This run uses the ASAP7 PDK with modified .lib files. The gates' delay, capacitance and power values were changed, so the results differ from those of the original ASAP7. The other PDK files (.lef, .gds, wire RC) are unchanged.

<file path="config.mk">
export PLATFORM = asap7
export DESIGN_NAME = fetch_unit
export DESIGN_NICKNAME = d
export VERILOG_FILES = /design/src/rtl/fetch_pkg.sv /design/src/rtl/fetch_fifo.sv /design/src/rtl/fetch_unit.sv
export SDC_FILE = /design/constraint.sdc
export NUM_CORES = 1
export LEC_CHECK = 0
export BUFFER_PORTS_ARGS = -buffer_cell BUFx2_ASAP7_75t_R
export CORE_MARGIN = 3
export CORE_UTILIZATION = 40
export CORNER = WC
export DETAILED_ROUTE_END_ITERATION = 8
export HOLD_SLACK_MARGIN = 2.0
export SYNTH_ARGS = -nofsm -noshare
export SYNTH_HDL_FRONTEND = slang
export SYNTH_SLANG_ARGS = --single-unit
export WC_NLDM_LIB_FILES = /design/modified/asap7sc7p5t_AO_RVT_SS_nldm_211120.lib /design/modified/asap7sc7p5t_INVBUF_RVT_SS_nldm_220122.lib /design/modified/asap7sc7p5t_OA_RVT_SS_nldm_211120.lib /design/modified/asap7sc7p5t_SIMPLE_RVT_SS_nldm_211120.lib /design/modified/asap7sc7p5t_SEQ_RVT_SS_nldm_220123.lib
</file>
<file path="constraint.sdc">
# times in ps, capacitances in fF
create_clock -name clk -period 680 [get_ports clk]
set_input_delay 68 -clock clk [delete_from_list [all_inputs] [get_ports clk]]
set_output_delay 68 -clock clk [all_outputs]
set_load 1 [all_outputs]
</file>
<file path="src/rtl/fetch_pkg.sv">
// Shared types and constants for the instruction fetch stage.
package fetch_pkg;

  localparam int unsigned INSTR_BYTES = 4;
  localparam int unsigned INSTR_W     = 32;
  localparam int unsigned PC_W        = 32;

  typedef enum logic [1:0] {
    BOOT,
    RUN,
    HALT
  } fetch_state_e;

  typedef struct packed {
    logic [INSTR_W-1:0] instr;
    logic [PC_W-1:0]    pc;
  } fetch_entry_t;

endpackage

</file>
<file path="src/rtl/fetch_fifo.sv">
// Small circular FIFO holding fetched instructions tagged with their PC.
// Clear takes priority over push and pop; push on a full FIFO is legal only alongside a pop.
module fetch_fifo
  import fetch_pkg::*;
#(
  parameter int unsigned DEPTH = 2,
  parameter type entry_t = fetch_entry_t,
  localparam int unsigned CntW = $clog2(DEPTH + 1)
) (
  input  logic            clk,
  input  logic            rst,
  input  logic            push,
  input  entry_t          push_data,
  input  logic            pop,
  input  logic            clear,
  output entry_t          head,
  output logic [CntW-1:0] count
);

  localparam int unsigned PtrW = $clog2(DEPTH);
  localparam logic [CntW-1:0] Full = CntW'(DEPTH);

  entry_t          mem_q [DEPTH];
  logic [PtrW-1:0] wr_q, wr_d, rd_q, rd_d;
  logic [CntW-1:0] count_q, count_d;
  logic            do_pop;

  assign do_pop = pop && (count_q != '0);

  always_comb begin
    wr_d    = wr_q;
    rd_d    = rd_q;
    count_d = count_q;
    if (clear) begin
      wr_d    = '0;
      rd_d    = '0;
      count_d = '0;
    end else begin
      if (push)   wr_d = wr_q + 1'b1;
      if (do_pop) rd_d = rd_q + 1'b1;
      count_d = count_q + CntW'(push) - CntW'(do_pop);
    end
  end

  always_ff @(posedge clk or negedge rst) begin
    if (!rst) begin
      wr_q    <= '0;
      rd_q    <= '0;
      count_q <= '0;
      for (int unsigned i = 0; i < DEPTH; i++) mem_q[i] <= '0;
    end else begin
      wr_q    <= wr_d;
      rd_q    <= rd_d;
      count_q <= count_d;
      if (push && !clear) mem_q[wr_q] <= push_data;
    end
  end

  assign head  = mem_q[rd_q];
  assign count = count_q;

  no_overflow_a: assert property (@(posedge clk) disable iff (!rst)
    (push && !do_pop && !clear) |-> (count_q != Full));

endmodule

</file>
<file path="src/rtl/fetch_unit.sv">
// Instruction fetch stage: owns the PC, issues credit-limited word fetches and buffers responses.
// Optional FETCH_MISALIGN_EN halts on misaligned redirects and reports them.
module fetch_unit
  import fetch_pkg::*;
#(
  parameter int unsigned           DATA_WIDTH = 32,
  parameter int unsigned           ADDR_WIDTH = 32,
  parameter logic [ADDR_WIDTH-1:0] RESET_PC   = '0,
  parameter int unsigned           DEPTH      = 2
) (
  input  logic                  clk,
  input  logic                  rst,
  output logic                  imem_req_valid,
  output logic [ADDR_WIDTH-1:0] imem_req_addr,
  input  logic                  imem_req_ready,
  input  logic                  imem_rsp_valid,
  input  logic [DATA_WIDTH-1:0] imem_rsp_data,
  input  logic                  redirect_valid,
  input  logic [ADDR_WIDTH-1:0] redirect_pc,
  output logic                  instr_valid,
  output logic [DATA_WIDTH-1:0] instr,
  output logic [ADDR_WIDTH-1:0] instr_pc,
  input  logic                  instr_ready
`ifdef FETCH_MISALIGN_EN
  ,
  output logic                  fetch_misalign,
  output logic [ADDR_WIDTH-1:0] misalign_pc
`endif
);

  localparam int unsigned CntW = $clog2(DEPTH + 1);
  localparam logic [CntW:0] DepthCnt = (CntW + 1)'(DEPTH);
  localparam logic [ADDR_WIDTH-1:0] Step = ADDR_WIDTH'(INSTR_BYTES);

  typedef struct packed {
    logic [DATA_WIDTH-1:0] instr;
    logic [ADDR_WIDTH-1:0] pc;
  } entry_t;

  fetch_state_e          state_q, state_d;
  logic [ADDR_WIDTH-1:0] fetch_pc_q, fetch_pc_d, rsp_pc_q, rsp_pc_d, target_pc;
  logic [CntW-1:0]       outstanding_q, outstanding_d, drop_q, drop_d, count;
  logic [CntW:0]         credit_used;
  logic                  req_fire, push, pop, clear;
  entry_t                push_entry, head;

`ifdef FETCH_MISALIGN_EN
  logic                  misalign_q, misalign_d;
  logic [ADDR_WIDTH-1:0] misalign_pc_q, misalign_pc_d;

  assign fetch_misalign = misalign_q;
  assign misalign_pc    = misalign_pc_q;
`else
  logic unused_redirect_lsb;
  assign unused_redirect_lsb = ^redirect_pc[1:0];
`endif

  assign target_pc = {redirect_pc[ADDR_WIDTH-1:2], 2'b00};

  // Credits cover both buffered entries and fetches still in flight, so the FIFO cannot overflow.
  assign credit_used    = {1'b0, count} + {1'b0, outstanding_q};
  assign imem_req_valid = (state_q == RUN) && !redirect_valid && (credit_used < DepthCnt);
  assign imem_req_addr  = fetch_pc_q;
  assign req_fire       = imem_req_valid && imem_req_ready;

  assign instr_valid = count != '0;
  assign pop         = instr_valid && instr_ready;
  assign instr       = head.instr;
  assign instr_pc    = head.pc;
  assign push_entry  = '{instr: imem_rsp_data, pc: rsp_pc_q};

  always_comb begin
    state_d       = state_q;
    fetch_pc_d    = fetch_pc_q;
    rsp_pc_d      = rsp_pc_q;
    outstanding_d = outstanding_q;
    drop_d        = drop_q;
    push          = 1'b0;
    clear         = 1'b0;
`ifdef FETCH_MISALIGN_EN
    misalign_d    = misalign_q;
    misalign_pc_d = misalign_pc_q;
`endif

    case (state_q)
      BOOT:    state_d = RUN;
      default: state_d = state_q;
    endcase

    if (req_fire) begin
      fetch_pc_d    = fetch_pc_q + Step;
      outstanding_d = outstanding_q + 1'b1;
    end
    if (imem_rsp_valid) outstanding_d = outstanding_d - 1'b1;

    if (redirect_valid) begin
      // Every fetch still in flight belongs to the old path; a response landing now is one of them.
      clear      = 1'b1;
      fetch_pc_d = target_pc;
      rsp_pc_d   = target_pc;
      drop_d     = outstanding_q - CntW'(imem_rsp_valid);
`ifdef FETCH_MISALIGN_EN
      if (redirect_pc[1:0] != 2'b00) begin
        state_d       = HALT;
        misalign_d    = 1'b1;
        misalign_pc_d = redirect_pc;
      end else begin
        state_d    = RUN;
        misalign_d = 1'b0;
      end
`endif
    end else if (imem_rsp_valid) begin
      if (drop_q != '0) begin
        drop_d = drop_q - 1'b1;
      end else begin
        push     = 1'b1;
        rsp_pc_d = rsp_pc_q + Step;
      end
    end
  end

  always_ff @(posedge clk or negedge rst) begin
    if (!rst) begin
      state_q       <= BOOT;
      fetch_pc_q    <= RESET_PC;
      rsp_pc_q      <= RESET_PC;
      outstanding_q <= '0;
      drop_q        <= '0;
`ifdef FETCH_MISALIGN_EN
      misalign_q    <= 1'b0;
      misalign_pc_q <= '0;
`endif
    end else begin
      state_q       <= state_d;
      fetch_pc_q    <= fetch_pc_d;
      rsp_pc_q      <= rsp_pc_d;
      outstanding_q <= outstanding_d;
      drop_q        <= drop_d;
`ifdef FETCH_MISALIGN_EN
      misalign_q    <= misalign_d;
      misalign_pc_q <= misalign_pc_d;
`endif
    end
  end

  fetch_fifo #(
    .DEPTH  (DEPTH),
    .entry_t(entry_t)
  ) u_fifo (
    .clk      (clk),
    .rst      (rst),
    .push     (push),
    .push_data(push_entry),
    .pop      (pop),
    .clear    (clear),
    .head     (head),
    .count    (count)
  );

endmodule

</file>
<file path="asap7_excerpts/config.mk">
# Some lines of asap7/config.mk
# The design's config.mk overrides what is set with ?=.
export DONT_USE_CELLS          = *x1p*_ASAP7* *xp*_ASAP7*
export DONT_USE_CELLS          += SDF* ICG*
export IO_PLACER_H             ?= M4
export IO_PLACER_V             ?= M5
export PLACE_DENSITY ?= 0.60
export MIN_ROUTING_LAYER       ?= M2
export MIN_CLK_ROUTING_LAYER   ?= M4
export MAX_ROUTING_LAYER       ?= M7
</file>
<file path="asap7_excerpts/tech.lef">
# Some lines of asap7/lef/asap7_tech_1x_201209.lef
LAYER M2
  TYPE ROUTING ;
  DIRECTION HORIZONTAL ;
  WIDTH 0.018 ;
  PITCH 0.045 0.036 ;
END M2
LAYER M3
  TYPE ROUTING ;
  DIRECTION VERTICAL ;
  PITCH 0.036 ;
  WIDTH 0.018 ;
END M3
LAYER M4
  TYPE ROUTING ;
  DIRECTION HORIZONTAL ;
  PITCH 0.048 ;
  WIDTH 0.024 ;
END M4
LAYER M5
  TYPE ROUTING ;
  DIRECTION VERTICAL ;
  PITCH 0.048 ;
  WIDTH 0.024 ;
END M5
LAYER M6
  TYPE ROUTING ;
  DIRECTION HORIZONTAL ;
  PITCH 0.064 ;
  WIDTH 0.032 ;
END M6
LAYER M7
  TYPE ROUTING ;
  DIRECTION VERTICAL ;
  PITCH 0.064 ;
  WIDTH 0.032 ;
  TYPE ROUTING ;
  DIRECTION VERTICAL ;
END M7
# Some lines of asap7/lef/asap7sc7p5t_28_R_1x_220121a.lef
SITE asap7sc7p5t
  CLASS CORE ;
  SIZE 0.054 BY 0.270 ;
END asap7sc7p5t
</file>
<file path="asap7_excerpts/setRC.tcl">
# Some lines of asap7/setRC.tcl
# Resistance in kohm and capacitance in fF, per um of wire. Final timing uses extracted values instead.
set_layer_rc -layer M2 -resistance 4.62311E-02 -capacitance 1.84542E-01
set_layer_rc -layer M3 -resistance 3.63251E-02 -capacitance 1.53955E-01
set_layer_rc -layer M4 -resistance 2.03083E-02 -capacitance 1.89434E-01
set_layer_rc -layer M5 -resistance 1.93005E-02 -capacitance 1.71593E-01
set_layer_rc -layer M6 -resistance 1.18619E-02 -capacitance 1.76146E-01
set_layer_rc -layer M7 -resistance 1.25311E-02 -capacitance 1.47030E-01
set_wire_rc -signal -resistance 3.23151E-02 -capacitance 1.73323E-01
set_wire_rc -clock -resistance 5.13971E-02 -capacitance 1.44549E-01
</file>
<file path="asap7_excerpts/modified/cells.lib">
/* modified .lib: these are not the original PDK's values */
/* An excerpt, not the whole library; the values are the modified ones that the flow read. Cells:
   for some kinds of gate, the type with the most total area after synthesis of run 1. It also
   covers part of the worst setup path after layout of run 1. Delay tables are given for some arcs
   of that path, cut to the rows and columns near its slews and loads. Of an arc's conditions, only
   those that set its delay on the path are kept. The other tables are samples, cut to their first
   index points. Units and nominal conditions, the same in each file, are given once. Other cells,
   attributes and tables are omitted. */
/* /design/modified/asap7sc7p5t_AO_RVT_SS_nldm_211120.lib (modified) */
library (asap7sc7p5t_AO_RVT_SS_nldm_211120) {
  delay_model : table_lookup;
  capacitive_load_unit (1,ff);
  leakage_power_unit : "1pW";
  time_unit : "1ps";
  voltage_unit : "1V";
  nom_voltage : 0.63;
  lu_table_template (delay_template_7x7_x1) {
    variable_1 : input_net_transition;
    variable_2 : total_output_net_capacitance;
  }
  power_lut_template (power_template_7x7_x1) {
    variable_1 : input_transition_time;
    variable_2 : total_output_net_capacitance;
  }
  cell (AO21x1_ASAP7_75t_R) {
    area : 0.08748;
    leakage_power () {
      value : 3366.65;
    }
    pin (Y) {
      direction : output;
      function : "(A1 * A2) + (B)";
      timing () {
        related_pin : "A1";
        timing_sense : positive_unate;
        timing_type : combinational;
        cell_rise (delay_template_7x7_x1) {
          index_1 ("5, 10, 20");
          index_2 ("0.72, 1.44");
          values ( \
            "37.5315, 45.518", \
            "39.4521, 47.4433", \
            "43.1668, 51.1058" \
          );
        }
      }
      internal_power () {
        related_pin : "B";
        when : "(!A1 * !A2)";
        rise_power (power_template_7x7_x1) {
          index_1 ("5, 10");
          index_2 ("0.72, 1.44");
          values ( \
            "0.0974295, 0.100626", \
            "0.0946073, 0.0979271" \
          );
        }
      }
    }
    pin (A1) {
      direction : input;
      capacitance : 0.627697;
      rise_capacitance : 0.627697;
      fall_capacitance : 0.618613;
    }
    pin (A2) {
      direction : input;
      capacitance : 0.644467;
      rise_capacitance : 0.644177;
      fall_capacitance : 0.644467;
    }
    pin (B) {
      direction : input;
      capacitance : 0.645552;
      rise_capacitance : 0.640916;
      fall_capacitance : 0.645552;
    }
  }
}
/* /design/modified/asap7sc7p5t_INVBUF_RVT_SS_nldm_220122.lib (modified) */
library (asap7sc7p5t_INVBUF_RVT_SS_nldm_211120) {
  lu_table_template (delay_template_7x7_x1) {
    variable_1 : input_net_transition;
    variable_2 : total_output_net_capacitance;
  }
  cell (BUFx10_ASAP7_75t_R) {
    area : 0.20412;
    pin (Y) {
      direction : output;
      function : "A";
      timing () {
        related_pin : "A";
        timing_sense : positive_unate;
        timing_type : combinational;
        cell_fall (delay_template_7x7_x1) {
          index_1 ("20, 40, 80");
          index_2 ("11.52, 23.04");
          values ( \
            "64.8351, 76.07", \
            "76.4564, 87.7988", \
            "96.3832, 107.816" \
          );
        }
      }
    }
    pin (A) {
      direction : input;
      capacitance : 1.29209;
      rise_capacitance : 1.29209;
      fall_capacitance : 1.29184;
    }
  }
  cell (BUFx2_ASAP7_75t_R) {
    area : 0.0729;
    leakage_power () {
      value : 3017.44;
    }
    pin (Y) {
      direction : output;
      function : "A";
    }
    pin (A) {
      direction : input;
      capacitance : 0.582475;
      rise_capacitance : 0.582475;
      fall_capacitance : 0.582331;
    }
  }
  cell (BUFx6f_ASAP7_75t_R) {
    area : 0.1458;
    pin (Y) {
      direction : output;
      function : "A";
      timing () {
        related_pin : "A";
        timing_sense : positive_unate;
        timing_type : combinational;
        cell_fall (delay_template_7x7_x1) {
          index_1 ("20, 40, 80");
          index_2 ("11.52, 23.04");
          values ( \
            "58.2707, 73.6633", \
            "68.8568, 84.1944", \
            "85.3705, 101.062" \
          );
        }
      }
    }
    pin (A) {
      direction : input;
      capacitance : 1.28713;
      rise_capacitance : 1.28713;
      fall_capacitance : 1.28572;
    }
  }
  cell (INVx1_ASAP7_75t_R) {
    area : 0.04374;
    leakage_power () {
      value : 1230.45;
    }
    pin (Y) {
      direction : output;
      function : "!A";
      timing () {
        related_pin : "A";
        timing_sense : negative_unate;
        timing_type : combinational;
        cell_rise (delay_template_7x7_x1) {
          index_1 ("5, 10, 20");
          index_2 ("0.72, 1.44");
          values ( \
            "11.7245, 17.2555", \
            "13.8125, 19.3816", \
            "17.9478, 23.634" \
          );
        }
      }
    }
    pin (A) {
      direction : input;
      capacitance : 0.596129;
      rise_capacitance : 0.596129;
      fall_capacitance : 0.595455;
    }
  }
}
/* /design/modified/asap7sc7p5t_OA_RVT_SS_nldm_211120.lib (modified) */
library (asap7sc7p5t_OA_RVT_SS_nldm_211120) {
  lu_table_template (delay_template_7x7_x1) {
    variable_1 : input_net_transition;
    variable_2 : total_output_net_capacitance;
  }
  power_lut_template (power_template_7x7_x1) {
    variable_1 : input_transition_time;
    variable_2 : total_output_net_capacitance;
  }
  cell (OA21x2_ASAP7_75t_R) {
    area : 0.10206;
    leakage_power () {
      value : 5515.45;
    }
    pin (Y) {
      direction : output;
      function : "(A1 * B) + (A2 * B)";
      timing () {
        related_pin : "B";
        timing_sense : positive_unate;
        timing_type : combinational;
        when : "(A1 * !A2)";
        cell_rise (delay_template_7x7_x1) {
          index_1 ("40, 80, 160");
          index_2 ("1.44, 2.88");
          values ( \
            "47.0194, 53.7941", \
            "56.6767, 63.6489", \
            "70.7388, 78.0296" \
          );
        }
      }
      internal_power () {
        related_pin : "B";
        when : "(!A1 * A2)";
        rise_power (power_template_7x7_x1) {
          index_1 ("5, 10");
          index_2 ("1.44, 2.88");
          values ( \
            "0.136277, 0.142264", \
            "0.134371, 0.140146" \
          );
        }
      }
    }
    pin (A1) {
      direction : input;
      capacitance : 0.461705;
      rise_capacitance : 0.457498;
      fall_capacitance : 0.461705;
    }
    pin (A2) {
      direction : input;
      capacitance : 0.488632;
      rise_capacitance : 0.488632;
      fall_capacitance : 0.48793;
    }
    pin (B) {
      direction : input;
      capacitance : 0.478447;
      rise_capacitance : 0.478447;
      fall_capacitance : 0.472992;
    }
  }
}
/* /design/modified/asap7sc7p5t_SIMPLE_RVT_SS_nldm_211120.lib (modified) */
library (asap7sc7p5t_SIMPLE_RVT_SS_nldm_211120) {
  lu_table_template (delay_template_7x7_x1) {
    variable_1 : input_net_transition;
    variable_2 : total_output_net_capacitance;
  }
  cell (AND2x2_ASAP7_75t_R) {
    area : 0.08748;
    leakage_power () {
      value : 3365.11;
    }
    pin (Y) {
      direction : output;
      function : "(A * B)";
      timing () {
        related_pin : "A";
        timing_sense : positive_unate;
        timing_type : combinational;
        cell_rise (delay_template_7x7_x1) {
          index_1 ("5, 10, 20");
          index_2 ("1.44, 2.88");
          values ( \
            "30.5981, 36.7334", \
            "32.14, 38.2723", \
            "34.9727, 41.0858" \
          );
        }
      }
    }
    pin (A) {
      direction : input;
      capacitance : 0.55042;
      rise_capacitance : 0.55042;
      fall_capacitance : 0.537699;
    }
    pin (B) {
      direction : input;
      capacitance : 0.603177;
      rise_capacitance : 0.602562;
      fall_capacitance : 0.603177;
    }
  }
  cell (NAND2x1_ASAP7_75t_R) {
    area : 0.08748;
    leakage_power () {
      value : 2121.39;
    }
    pin (Y) {
      direction : output;
      function : "(!A) + (!B)";
      timing () {
        related_pin : "A";
        timing_sense : negative_unate;
        timing_type : combinational;
        cell_rise (delay_template_7x7_x1) {
          index_1 ("40, 80");
          index_2 ("0.72, 1.44, 2.88");
          values ( \
            "47.3328, 56.9501, 73.7055", \
            "63.9086, 77.0348, 98.5658" \
          );
        }
      }
    }
    pin (A) {
      direction : input;
      capacitance : 1.19312;
      rise_capacitance : 1.19312;
      fall_capacitance : 1.15122;
    }
    pin (B) {
      direction : input;
      capacitance : 1.19253;
      rise_capacitance : 1.19241;
      fall_capacitance : 1.19253;
    }
  }
  cell (NOR2x1_ASAP7_75t_R) {
    area : 0.08748;
    leakage_power () {
      value : 2421.03;
    }
    pin (Y) {
      direction : output;
      function : "(!A * !B)";
      timing () {
        related_pin : "A";
        timing_sense : negative_unate;
        timing_type : combinational;
        cell_rise (delay_template_7x7_x1) {
          index_1 ("5, 10, 20");
          index_2 ("0.72, 1.44");
          values ( \
            "13.3869, 17.851", \
            "14.9537, 19.4509", \
            "17.6661, 22.1969" \
          );
        }
      }
    }
    pin (A) {
      direction : input;
      capacitance : 0.846185;
      rise_capacitance : 0.821783;
      fall_capacitance : 0.846185;
    }
    pin (B) {
      direction : input;
      capacitance : 0.860089;
      rise_capacitance : 0.860089;
      fall_capacitance : 0.858538;
    }
  }
  cell (OR4x1_ASAP7_75t_R) {
    area : 0.10206;
    leakage_power () {
      value : 2582.38;
    }
    pin (Y) {
      direction : output;
      function : "(A) + (B) + (C) + (D)";
      timing () {
        related_pin : "A";
        timing_sense : positive_unate;
        timing_type : combinational;
        cell_rise (delay_template_7x7_x1) {
          index_1 ("5, 10, 20");
          index_2 ("0.72, 1.44, 2.88");
          values ( \
            "25.1332, 31.4954, 43.6839", \
            "27.5764, 33.9398, 46.1947", \
            "32.1862, 38.5628, 50.6761" \
          );
        }
      }
    }
    pin (A) {
      direction : input;
      capacitance : 0.531828;
      rise_capacitance : 0.531828;
      fall_capacitance : 0.529123;
    }
    pin (B) {
      direction : input;
      capacitance : 0.489485;
      rise_capacitance : 0.483342;
      fall_capacitance : 0.489485;
    }
    pin (C) {
      direction : input;
      capacitance : 0.485619;
      rise_capacitance : 0.478029;
      fall_capacitance : 0.485619;
    }
    pin (D) {
      direction : input;
      capacitance : 0.503948;
      rise_capacitance : 0.494679;
      fall_capacitance : 0.503948;
    }
  }
  cell (TIEHIx1_ASAP7_75t_R) {
    area : 0.04374;
    leakage_power () {
      value : 1.6025;
    }
    pin (H) {
      direction : output;
      function : "1";
    }
  }
  cell (XNOR2x2_ASAP7_75t_R) {
    area : 0.16038;
    leakage_power () {
      value : 5346.33;
    }
    pin (Y) {
      direction : output;
      function : "(A * B) + (!A * !B)";
      timing () {
        related_pin : "A";
        timing_sense : positive_unate;
        timing_type : combinational;
        when : "B";
        cell_rise (delay_template_7x7_x1) {
          index_1 ("5, 10");
          index_2 ("1.44, 2.88, 5.76");
          values ( \
            "45.1163, 53.4425, 67.8287", \
            "46.9886, 55.3178, 69.7054" \
          );
        }
      }
    }
    pin (A) {
      direction : input;
      capacitance : 0.99241;
      rise_capacitance : 0.991515;
      fall_capacitance : 0.99241;
    }
    pin (B) {
      direction : input;
      capacitance : 0.94467;
      rise_capacitance : 0.94467;
      fall_capacitance : 0.851013;
    }
  }
}
/* /design/modified/asap7sc7p5t_SEQ_RVT_SS_nldm_220123.lib (modified) */
library (asap7sc7p5t_SEQ_RVT_SS_nldm_220123) {
  lu_table_template (delay_template_7x7) {
    variable_1 : input_net_transition;
    variable_2 : total_output_net_capacitance;
  }
  power_lut_template (passive_power_template_7x1) {
    variable_1 : input_transition_time;
  }
  cell (DFFASRHQNx1_ASAP7_75t_R) {
    area : 0.37908;
    leakage_power () {
      value : 6687.33;
    }
    pin (QN) {
      direction : output;
      function : "IQN";
      timing () {
        related_pin : "CLK";
        timing_sense : non_unate;
        timing_type : rising_edge;
        cell_fall (delay_template_7x7) {
          index_1 ("40, 80");
          index_2 ("1.44, 2.88");
          values ( \
            "104.177, 118.674", \
            "115.45, 129.948" \
          );
        }
      }
    }
    pin (CLK) {
      direction : input;
      capacitance : 0.412283;
      rise_capacitance : 0.412283;
      fall_capacitance : 0.411726;
      internal_power () {
        when : "(!D * !RESETN * !SETN * !QN)";
        rise_power (passive_power_template_7x1) {
          index_1 ("5, 10");
          values ( \
            "0.163446, 0.162236" \
          );
        }
      }
    }
    pin (D) {
      direction : input;
      capacitance : 0.50142;
      rise_capacitance : 0.50142;
      fall_capacitance : 0.495608;
    }
    pin (RESETN) {
      direction : input;
      capacitance : 0.668824;
      rise_capacitance : 0.668824;
      fall_capacitance : 0.666013;
    }
    pin (SETN) {
      direction : input;
      capacitance : 0.975089;
      rise_capacitance : 0.975089;
      fall_capacitance : 0.974605;
    }
    ff (IQN,IQNN) {
      clear : "!SETN";
      clocked_on : "CLK";
      next_state : "!D";
      preset : "!RESETN";
    }
  }
}
</file>
The following results are with the modified .lib, not the original.
Word level (Yosys, flattened, before mapping)
Index checks and enable logic that the tools add are counted.

word-level totals
  input bits = 70
  bits in registers = 201

operators by class
  bitwise logic cells = 2
  add/subtract/negate cells = 11
  magnitude comparators = 4
  mux-type cells = 25
  reduce and logical (&&, ||, !) cells = 19
  eq/ne operators = 1

operators by type and width
  operator               count
  $mux 64                4
  $mux 32                5
  $bwmux 128             1
  $add 32x3->32 const B  2
  $demux 64 s1           1
  $reduce_bool 2->1      7
  $mux 2                 6
  $mux 1                 8
  $logic_and 1x1->1      7
  $ge 2x2->1 const B     2
  $not 1->2              2
  $reduce_and 2->1       2
  $sub 2x1->2            2
  $sub 2x1->2 const B    2
  $add 2x2->3            1
  $lt 3x2->1 const B     1
  $add 1x1->1 const B    2
  $add 2x1->2            1
  $add 2x1->2 const B    1
  $logic_not 1->1        2
  $logic_not 2->1        1
  $lt 2x1->1 const B     1
  $ne 2x2->1 const B     1

Longest topological paths before layout
Gate-level depths: netlist of run 1.

  word-level depth = 7
  gate-level depth with buffers = 8

Cells and area by module
A second synthesis of run 1 with hierarchy kept.

unflattened totals
  cell total of the unflattened synthesis = 1107
  area, all modules = 158.543 um^2

by module, submodules not included
  module      cells an instance  area each (um^2)  instances  sequential area each (um^2)
  fetch_fifo  660                98.707            1          50.039
  fetch_unit  447                59.836            1          24.640

Worst setup path after synthesis of run 1
Ideal clock, no wire load.

  path kind = reg-to-reg
  start point = reg fetch_pc_q[6], in the netlist imem_req_addr[6]
  end point = reg fetch_pc_q[28], in the netlist imem_req_addr[28]
  slack = -3.8 ps
  library setup time = 16.0 ps
  cell stages (with the launch flop) = 8
  data arrival time = 667.8 ps
  period minus slack after synthesis = 683.8 ps
  cells stage by stage = DFFASRHQNx1 -> OR5x1 -> BUFx3 -> OR4x1 -> BUFx6f -> OR4x1 -> AO21x1 -> AO222x2

between the ends
  cells in the longest elaborated chain, start to end = 3

ends and longest elaborated chain
  element                   line               RTL
  start: declaration        fetch_unit.sv:41   logic [ADDR_WIDTH-1:0] fetch_pc_q, fetch_pc_d, rsp_pc_q, rsp_pc_d, target_pc;
  start signal: assignment  fetch_unit.sv:135  fetch_pc_q <= fetch_pc_d;
  $add 32x3->32             fetch_unit.sv:91   fetch_pc_d = fetch_pc_q + Step;
  $mux 32                   fetch_unit.sv:90   if (req_fire) begin
  $mux 32                   fetch_unit.sv:96   if (redirect_valid) begin

No other way between the ends. The select of a mux whose other input is x is not followed.
A chain may end at the register's enable or synchronous reset.

Worst setup path in the final report of run 1
  start point = reg u_fifo.rd_q
  end point = out instr[11]

between the ends
  cells in the longest elaborated chain, start to end = 4

ends and longest elaborated chain
  element                                     line              RTL
  start: declaration                          fetch_fifo.sv:24  logic [PtrW-1:0] wr_q, wr_d, rd_q, rd_d;
  start signal: assignment                    fetch_fifo.sv:53  rd_q <= rd_d;
  $not 1->2 (implied by the code)             fetch_fifo.sv:59  assign head = mem_q[rd_q];
  $mux 64 (implied by the code) (3 in a row)  fetch_fifo.sv:59
  end: declaration                            fetch_unit.sv:21  output logic [DATA_WIDTH-1:0] instr,

No other way between the ends. The select of a mux whose other input is x is not followed.

Use of the excerpt's cells after synthesis of run 1
cells by type
  cell                           count  area of all instances (um^2)
  DFFASRHQNx1                    193    73.162
  OA21x2                         103    10.512
  AO21x1                         116    10.148
  NAND2x1                        106    9.273
  AND2x2                         87     7.611
  BUFx2                          76     5.540
  INVx1                          113    4.943
  NOR2x1                         51     4.461
  OR4x1                          33     3.368
  XNOR2x2                        10     1.604
  BUFx6f                         1      0.146
  TIEHIx1                        1      0.044
  types not in the excerpt (22)  189    21.418
  total                          1079   152.230

Cell delays on the worst setup path of the routed design of run 1
With extracted wires. A load is pins plus wire; the timer also models wire resistance, so a delay can differ from the table's value at that load.

start of the path
  path kind = reg-to-output
  launch clock arrival = 224.9 ps

arc by arc
  cell         arc      edge in and out  wire delay to the input (ps)  input transition (ps)  fanout  load capacitance (fF)  arc delay (ps)  arrival at the output (ps)
  DFFASRHQNx1  CLK->QN  rise->fall       0.0                           44.4                   2       2.62                   117.2           342.2
  BUFx6f       A->Y     fall->fall       0.1                           58.9                   6       12.64                  77.2            419.5
  BUFx10       A->Y     fall->fall       3.1                           48.2                   9       13.96                  81.8            504.4
  NAND2x1      A->Y     fall->rise       3.7                           43.7                   1       0.52                   46.1            554.2
  OA21x2       B->Y     rise->rise       0.0                           45.1                   1       0.67                   44.6            598.9
  BUFx2        A->Y     rise->rise       0.0                           18.4                   1       1.57                   45.8            644.7

end of the path
  data arrival time = 645.0 ps
  data required time = 612.0 ps
  slack = -33.0 ps

The following results are with the modified .lib, not the original.
==> impl_metrics.json, run 1 <==
{
  "drive_gt1_frac": 0.4331,
  "totalNegativeSetupSlack_ps": -1347,
  "setup_viol": 56,
  "portBuffers": 161,
  "yosys-top-cells-area": "DFFASRHQNx1 (48%), OA21x2 (6.9%), AO21x1 (6.7%), NAND2x1 (6.1%), AND2x2 (5.0%)",
  "syn_inst": 1079,
  "drt_wl_total_um": 4023,
  "r2r_cells": 6,
  "worst_pin_slew_ps": 247.5,
  "crit_buf_inv": 3,
  "crit_path_cell_trace": "BUFx6f -> BUFx10 -> NAND2x1 -> OA21x2 -> BUFx2",
  "start_util": 0.4085,
  "io_pins": 168,
  "die_h_um": 25.51,
  "coreArea_um2": 372.7,
  "diodes": 0,
  "worstPathMaxFanout": 9,
  "area_growth_pct": 32.16,
  "fin_crit_sh": 1.048,
  "critical_path_class": "flop to output pin",
  "holdCritPathClass": "primary input to flop",
  "dp_slack_ps": -8.204,
  "grt_pass1_vias": 11050,
  "num_rows": 71,
  "htree_levels": 4,
  "period_needed_ps": 713.0,
  "arrival_ps": 645,
  "synth-seq-cells": 193,
  "cap_violations": 0,
  "cp.required_ps": 612,
  "drc": 0,
  "gr-total-overflow": 0,
  "hold_viol_final": 0,
  "drtIter0Drc": 210,
  "vias": 11930,
  "cts_tree": "built",
  "clk_path_buf_depth": 2,
  "setup_slack_ps": -32.97,
  "dpl.hpwl_um": 2658,
  "synthAdderAreaFrac": 0,
  "syn-cell-area_um2": 152.2,
  "synth.avg_cell_area_um2": 0.1411,
  "cts.root.buffer_cell": "BUFx4",
  "crit_path_start": "u_fifo.rd_q",
  "synth_top_area_cell": "DFFASRHQNx1",
  "slowest_stage": "DFFASRHQNx1",
  "synth_comb_area_leader": "simple AND/OR/NAND/NOR gates",
  "leakagePower_nw": 3568,
  "synth_xor_xnor_area_share": 0.01791,
  "synth_cell_type_count": 34,
  "critPathLaunchType": "flop",
  "critical-path-max-stage-delay_ps": 117,
  "relSlewSlack": 0.2267,
  "antenna_left": 0,
  "cp_num_cells": 5,
  "clk_latency_ps": 225,
  "slew_viol_final": 0,
  "power.density_nw_per_um2": 5129,
  "synth_top_area_frac": 0.4806,
  "ys_seq_area_frac": 0.4806,
  "synthSimpleGateAreaFrac": 0.2198,
  "worstSetupEndpoint": "instr[11]",
  "layout.nets": 1731,
  "die_w_um": 25.51,
  "ys_warn_count": 1,
  "clkSlewWorstSetupHoldPaths_ps": 44,
  "grt_pass1_wl_um": 6092,
  "worst_r2r_endpoint": "imem_req_addr[14]",
  "endpoint_kind": "output pin",
  "gp_congestion": 0.5433,
  "crit_family": "buffers and inverters",
  "dieArea_um2": 650.7,
  "track_usage": 0.07365,
  "grt_max_degree": 75,
  "clock_sinks": 193,
  "rsz0062_at_grt": "true",
  "wl_per_cell_um": 2.215,
  "max_freq_mhz": 1403,
  "finClkSkew_ps": 16.16,
  "vias_per_cell": 6.567,
  "violations": "negative setup slack",
  "rrSetupSlack_ps": 12,
  "ir_drop_uv": 1716,
  "numCtsBuffers": 17,
  "first_pass_iters": 4,
  "r2r-start": "imem_req_addr[6]",
  "synth_compound_area_frac": 0.2107,
  "outcome": "complete, but fails checks"
}
==> logic make-up after synthesis <==
group,after synthesis
XOR/XNOR,17
buffers and inverters,191
AND/OR/NAND/NOR,368
flip-flops,193
other,2
AO/OA/AOI/OAI,308
==> cell usage in the layout (no fill, tap or decap), types with 38 or more instances in the layout <==
| cell type | n |
|---|---|
| NOR2x1 | 51 |
| AND2x2 | 87 |
| TIEHIx1 | 194 |
| AO21x1 | 116 |
| OR3x1 | 38 |
| INVx1 | 112 |
| DFFASRHQNx1 | 193 |
| BUFx2 | 402 |
| NAND2x1 | 105 |
| OA21x2 | 103 |
==> how the worst min path moves through the flow <==
stage | start | to | slack (ps) | depth (start not counted)
finish | redirect_pc[20] | rsp_pc_q[20] | 13 | 5
global route | redirect_pc[10] | imem_req_addr[10] | 3 | 5
CTS | redirect_pc[16] | imem_req_addr[16] | 3 | 4
detailed placement | u_fifo.mem_q[92] | u_fifo.mem_q[92] | 103 | 1
global placement | u_fifo.mem_q[91] | u_fifo.mem_q[91] | 103 | 1
floorplan | rst | drop_q[0] | 39 | 0
==> routing by layer <==
metal,track usage,wire [um]
M3,0.1395,1840
M4,0.03246,462
M7,0,0
M6,0,0
M2,0.1677,1562
M5,0.02150,157
==> state kept, by name, indices dropped and copies added (netlist names) <==
register	count
u_fifo.mem_q	124
imem_req_addr	30
rsp_pc_q	30
drop_q	2
outstanding_q	2
u_fifo.count	2
state_q	1
u_fifo.rd_q	1
u_fifo.wr_q	1
==> power by group <==
part	total (mW)	switching [mW]	leakage [nW]	internal, mW
registers	0.361	0.0683	767	0.292
clock network	0.188	0.0940	176	0.0939
logic	0.483	0.206	2620	0.274
==> repair_timing <==
action,4_1_cts,5_1_grt
gates cloned,5,3
hold buffers,223,5
setup endpoints to repair,64,63
hold endpoints to repair,204,6
setup buffers,3,2
==> cell usage after synthesis <==
library cell / count
AND4x1: 4
OAI22x1: 1
AO21x1: 116
AOI21x1: 27
NAND3x1: 1
OR5x1: 9
OAI21x1: 15
AO222x2: 6
OA211x2: 11
OR4x1: 33
BUFx2: 76
TIELOx1: 1
NOR2x1: 51
AOI221x1: 2
AO22x1: 7
OA21x2: 103
AOI211x1: 1
INVx1: 113
OR2x2: 21
XOR2x2: 7
BUFx6f: 1
AND2x2: 87
NOR3x1: 5
TIEHIx1: 1
AND5x1: 1
NAND2x1: 106
DFFASRHQNx1: 193
AO221x1: 10
XNOR2x2: 10
AOI22x1: 1
AO32x1: 8
OR3x1: 38
BUFx3: 1
AND3x1: 12
==> area by class of cell <==
class / count / area (um^2)
Clock inverter: 4 / 0.3353
Sequential cell: 193 / 73.16
Inverter: 113 / 4.972
Tie cell: 198 / 8.661
Tap cell: 142 / 4.141
Fill cell: 1973 / 171.5
Timing Repair Buffer: 445 / 36.39
Clock buffer: 28 / 5.190
Multi-Input combinational cell: 693 / 68.34
==> stage by stage <==
stage	area, um^2	std cells	util	hold slack (ps)	power [mW]
floorplan	160.8	1275	-	39.19	0.6979
CTS	199.1	1806	0.5344	3.021	1.032
detailed placement	175.5	1543	0.4709	103.2	0.8065
finish	201.2	1816	0.5399	12.55	1.032
global route	201.2	1816	0.5399	2.696	1.084
global placement	175.5	1543	0.4709	102.7	0.8031
==> tightest hold or removal path: stages <==
cell and delay [ps]:
BUFx2 37, BUFx2 51, BUFx2 53, INVx1 20, AOI221x1 36
Power figures use the tool's default switching activity.
==> run 2: changes to the inputs <==
ABC_AREA = 1   (was unset)
The following results are with the modified .lib, not the original.
==> impl_metrics.json, run 2 <==
{
  "max_freq_mhz": 1425,
  "layout.nets": 1962,
  "dp_slack_ps": 51.01,
  "grt_pass1_vias": 11920,
  "synthTopCellsByCount": "NOR2x1 (365), INVx1 (233), AO21x1 (225)",
  "leakagePower_nw": 3645,
  "relSlewSlack": 0.02161,
  "ys_warn_count": 1,
  "dieArea_um2": 707.4,
  "cap_violations": 0,
  "placedCellCount": 1806,
  "hold_viol_final": 0,
  "wl_per_cell_um": 2.012,
  "postPlaceCellArea_um2": 189.9,
  "first_pass_iters": 4,
  "worst_pin_slew_ps": 313.1,
  "r2r-start": "drop_q[0]",
  "synthArstFlopShare": 1.000,
  "critPathLaunchType": "flop",
  "setup_slack_ps": -21.68,
  "antenna_left": 0,
  "gr-total-overflow": 0,
  "track_usage": 0.07040,
  "drt_wl_total_um": 4135,
  "io_pins": 168,
  "regMostFlops": "u_fifo.mem_q",
  "portBuffers": 161,
  "setup_viol": 54,
  "ir_drop_uv": 1994,
  "fill_cells": 2266,
  "slew_viol_final": 0,
  "critical_path_class": "flop to output pin",
  "yosys-top-cells-area": "DFFASRHQNx1 (43%), NOR2x1 (19%), AO21x1 (12%), INVx1 (6.0%), OAI21x1 (4.0%)",
  "fin_crit_sh": 1.032,
  "synth.avg_cell_area_um2": 0.1253,
  "rsz0062_at_grt": "true",
  "die_h_um": 26.60,
  "holdCritPathClass": "primary input to flop",
  "synth_top_area_cell": "DFFASRHQNx1",
  "hold-path-cell-count": 7,
  "layout.cells.most_common": "NOR2x1",
  "synth_most_common_cell": "NOR2x1",
  "grt_pass1_wl_um": 6424,
  "drive_gt1_frac": 0.2787,
  "synthAdderAreaFrac": 0,
  "final_area_um2": 213.5,
  "clk_latency_ps": 226,
  "die_w_um": 26.60,
  "slowest_stage": "DFFASRHQNx1",
  "period_needed_ps": 701.7,
  "clk_path_buf_depth": 2,
  "rrSetupSlack_ps": 53,
  "synthSimpleGateAreaFrac": 0.2639,
  "start_util": 0.4084,
  "coreArea_um2": 415.5,
  "syn_inst": 1354,
  "ys.flop_type": "DFFASRHQNx1",
  "diodes": 0,
  "min_from": "imem_rsp_valid",
  "cts.root.buffer_cell": "BUFx4",
  "vias_per_cell": 6.227,
  "drtIter0Drc": 234,
  "vias": 12800,
  "final_cell_mix": "NOR2x1 (365), BUFx2 (336), INVx1 (232)",
  "numCtsBuffers": 17,
  "hold_ws_ps": 10.50,
  "critical-path-max-stage-delay_ps": 98,
  "finClkSkew_ps": 16.71,
  "endpoint_kind": "output pin",
  "num_rows": 75,
  "r2r_cells": 11,
  "synth_compound_area_frac": 0.1927,
  "cp.required_ps": 612,
  "htree_levels": 4,
  "area_growth_pct": 25.82,
  "multiInputGateArea_um2": 78.92,
  "p_total_mw": 1.078,
  "clkSlewWorstSetupHoldPaths_ps": 45,
  "arrival_ps": 634,
  "cts_tree": "built",
  "seqCellArea_um2": 73.16,
  "clock_sinks": 193,
  "drc": 0,
  "synth_xor_xnor_area_share": 0.008506,
  "syn-cell-area_um2": 169.7,
  "synth-seq-cells": 193,
  "crit_family": "buffers and inverters",
  "synth_comb_area_leader": "simple AND/OR/NAND/NOR gates",
  "dpl.hpwl_um": 2865,
  "violations": "negative setup slack",
  "synth_top_area_frac": 0.4311,
  "grt_max_degree": 126,
  "ys_seq_area_frac": 0.4311,
  "outcome": "complete, but fails checks",
  "synth_cell_type_count": 30,
  "whs_endpoint": "drop_q[0]",
  "crit_path_cell_trace": "BUFx6f -> BUFx24 -> NOR2x1 -> AO21x1 -> BUFx3",
  "worst_r2r_endpoint": "rsp_pc_q[17]",
  "worstPathMaxFanout": 16,
  "fin_cells": 2055,
  "largest_reg_flops": 124,
  "crit_buf_inv": 3,
  "gp_congestion": 0.5369,
  "power.density_nw_per_um2": 5051
}
## run 2: report_power, final
group | switching, mW | internal, mW | leakage, nW | total (mW)
sequential | 0.0780 | 0.309 | 802 | 0.387
clock | 0.109 | 0.0877 | 178 | 0.197
combinational | 0.222 | 0.270 | 2660 | 0.494
total | 0.409 | 0.666 | 3640 | 1.08
## run 2: worst reg2reg max path, delay by kind of cell, from the launching register on
family / cells / stage delay, ps
simple gates: 5 / 254
flops: 1 / 91
buf+inv: 5 / 225
compound gates: 1 / 23
## run 2: through the flow
stage	util	TNS [ps]
final	0.5138	-538.5
after global routing	0.5138	-2600
after CTS	0.5131	-1352
after detailed placement	0.4571	0
after global placement	0.4571	0
after floorplan	-	0
## run 2: cell type report
cell class                      instances  area share
Sequential cell                       193      0.3427
Clock inverter                         12    0.009082
Tie cell                              198     0.04056
Inverter                              242     0.05053
Clock buffer                           20     0.01946
Timing Repair Buffer                  388      0.1476
Multi-Input combinational cell        852      0.3696
Tap cell                              150     0.02049
## run 2: how the worst max path moves through the flow
stage | start | end | slack [ps] | depth (start not counted)
3_5_place_dp | redirect_valid | rsp_pc_q[17] | 51 | 11
4_1_cts | u_fifo.rd_q | instr_pc[13] | -35 | 5
2_1_floorplan | outstanding_q[0] | imem_req_addr[13] | 207 | 8
6_report | u_fifo.rd_q | instr_pc[19] | -22 | 5
3_3_place_gp | redirect_valid | rsp_pc_q[17] | 54 | 11
5_1_grt | u_fifo.rd_q | instr_pc[23] | -54 | 5
## run 2: repair_timing
item	4_1_cts	5_1_grt
endpoints found under the hold margin	203	5
pin swaps	1	1
setup buffers	1	0
endpoints found under the setup margin	62	62
hold buffers	208	4
cloned	4	0
## run 2: logic make-up (layout without fill, tap and decap cells)
family	Yosys count	count (layout)
flip-flops	193	193
buffers and inverters	307	662
AO/OA/AOI/OAI	338	338
XOR/XNOR	9	9
AND/OR/NAND/NOR	505	505
other	2	198
## run 2: metal layers
layer  wire, um  vias to the layer above  GRT usage
M1            -                     5068          -
M7            0                        -          0
M3         1870                      583     0.1339
M5          149                        0    0.01923
M2         1700                     7054     0.1642
M4          415                       92    0.02702
M6            0                        0          0
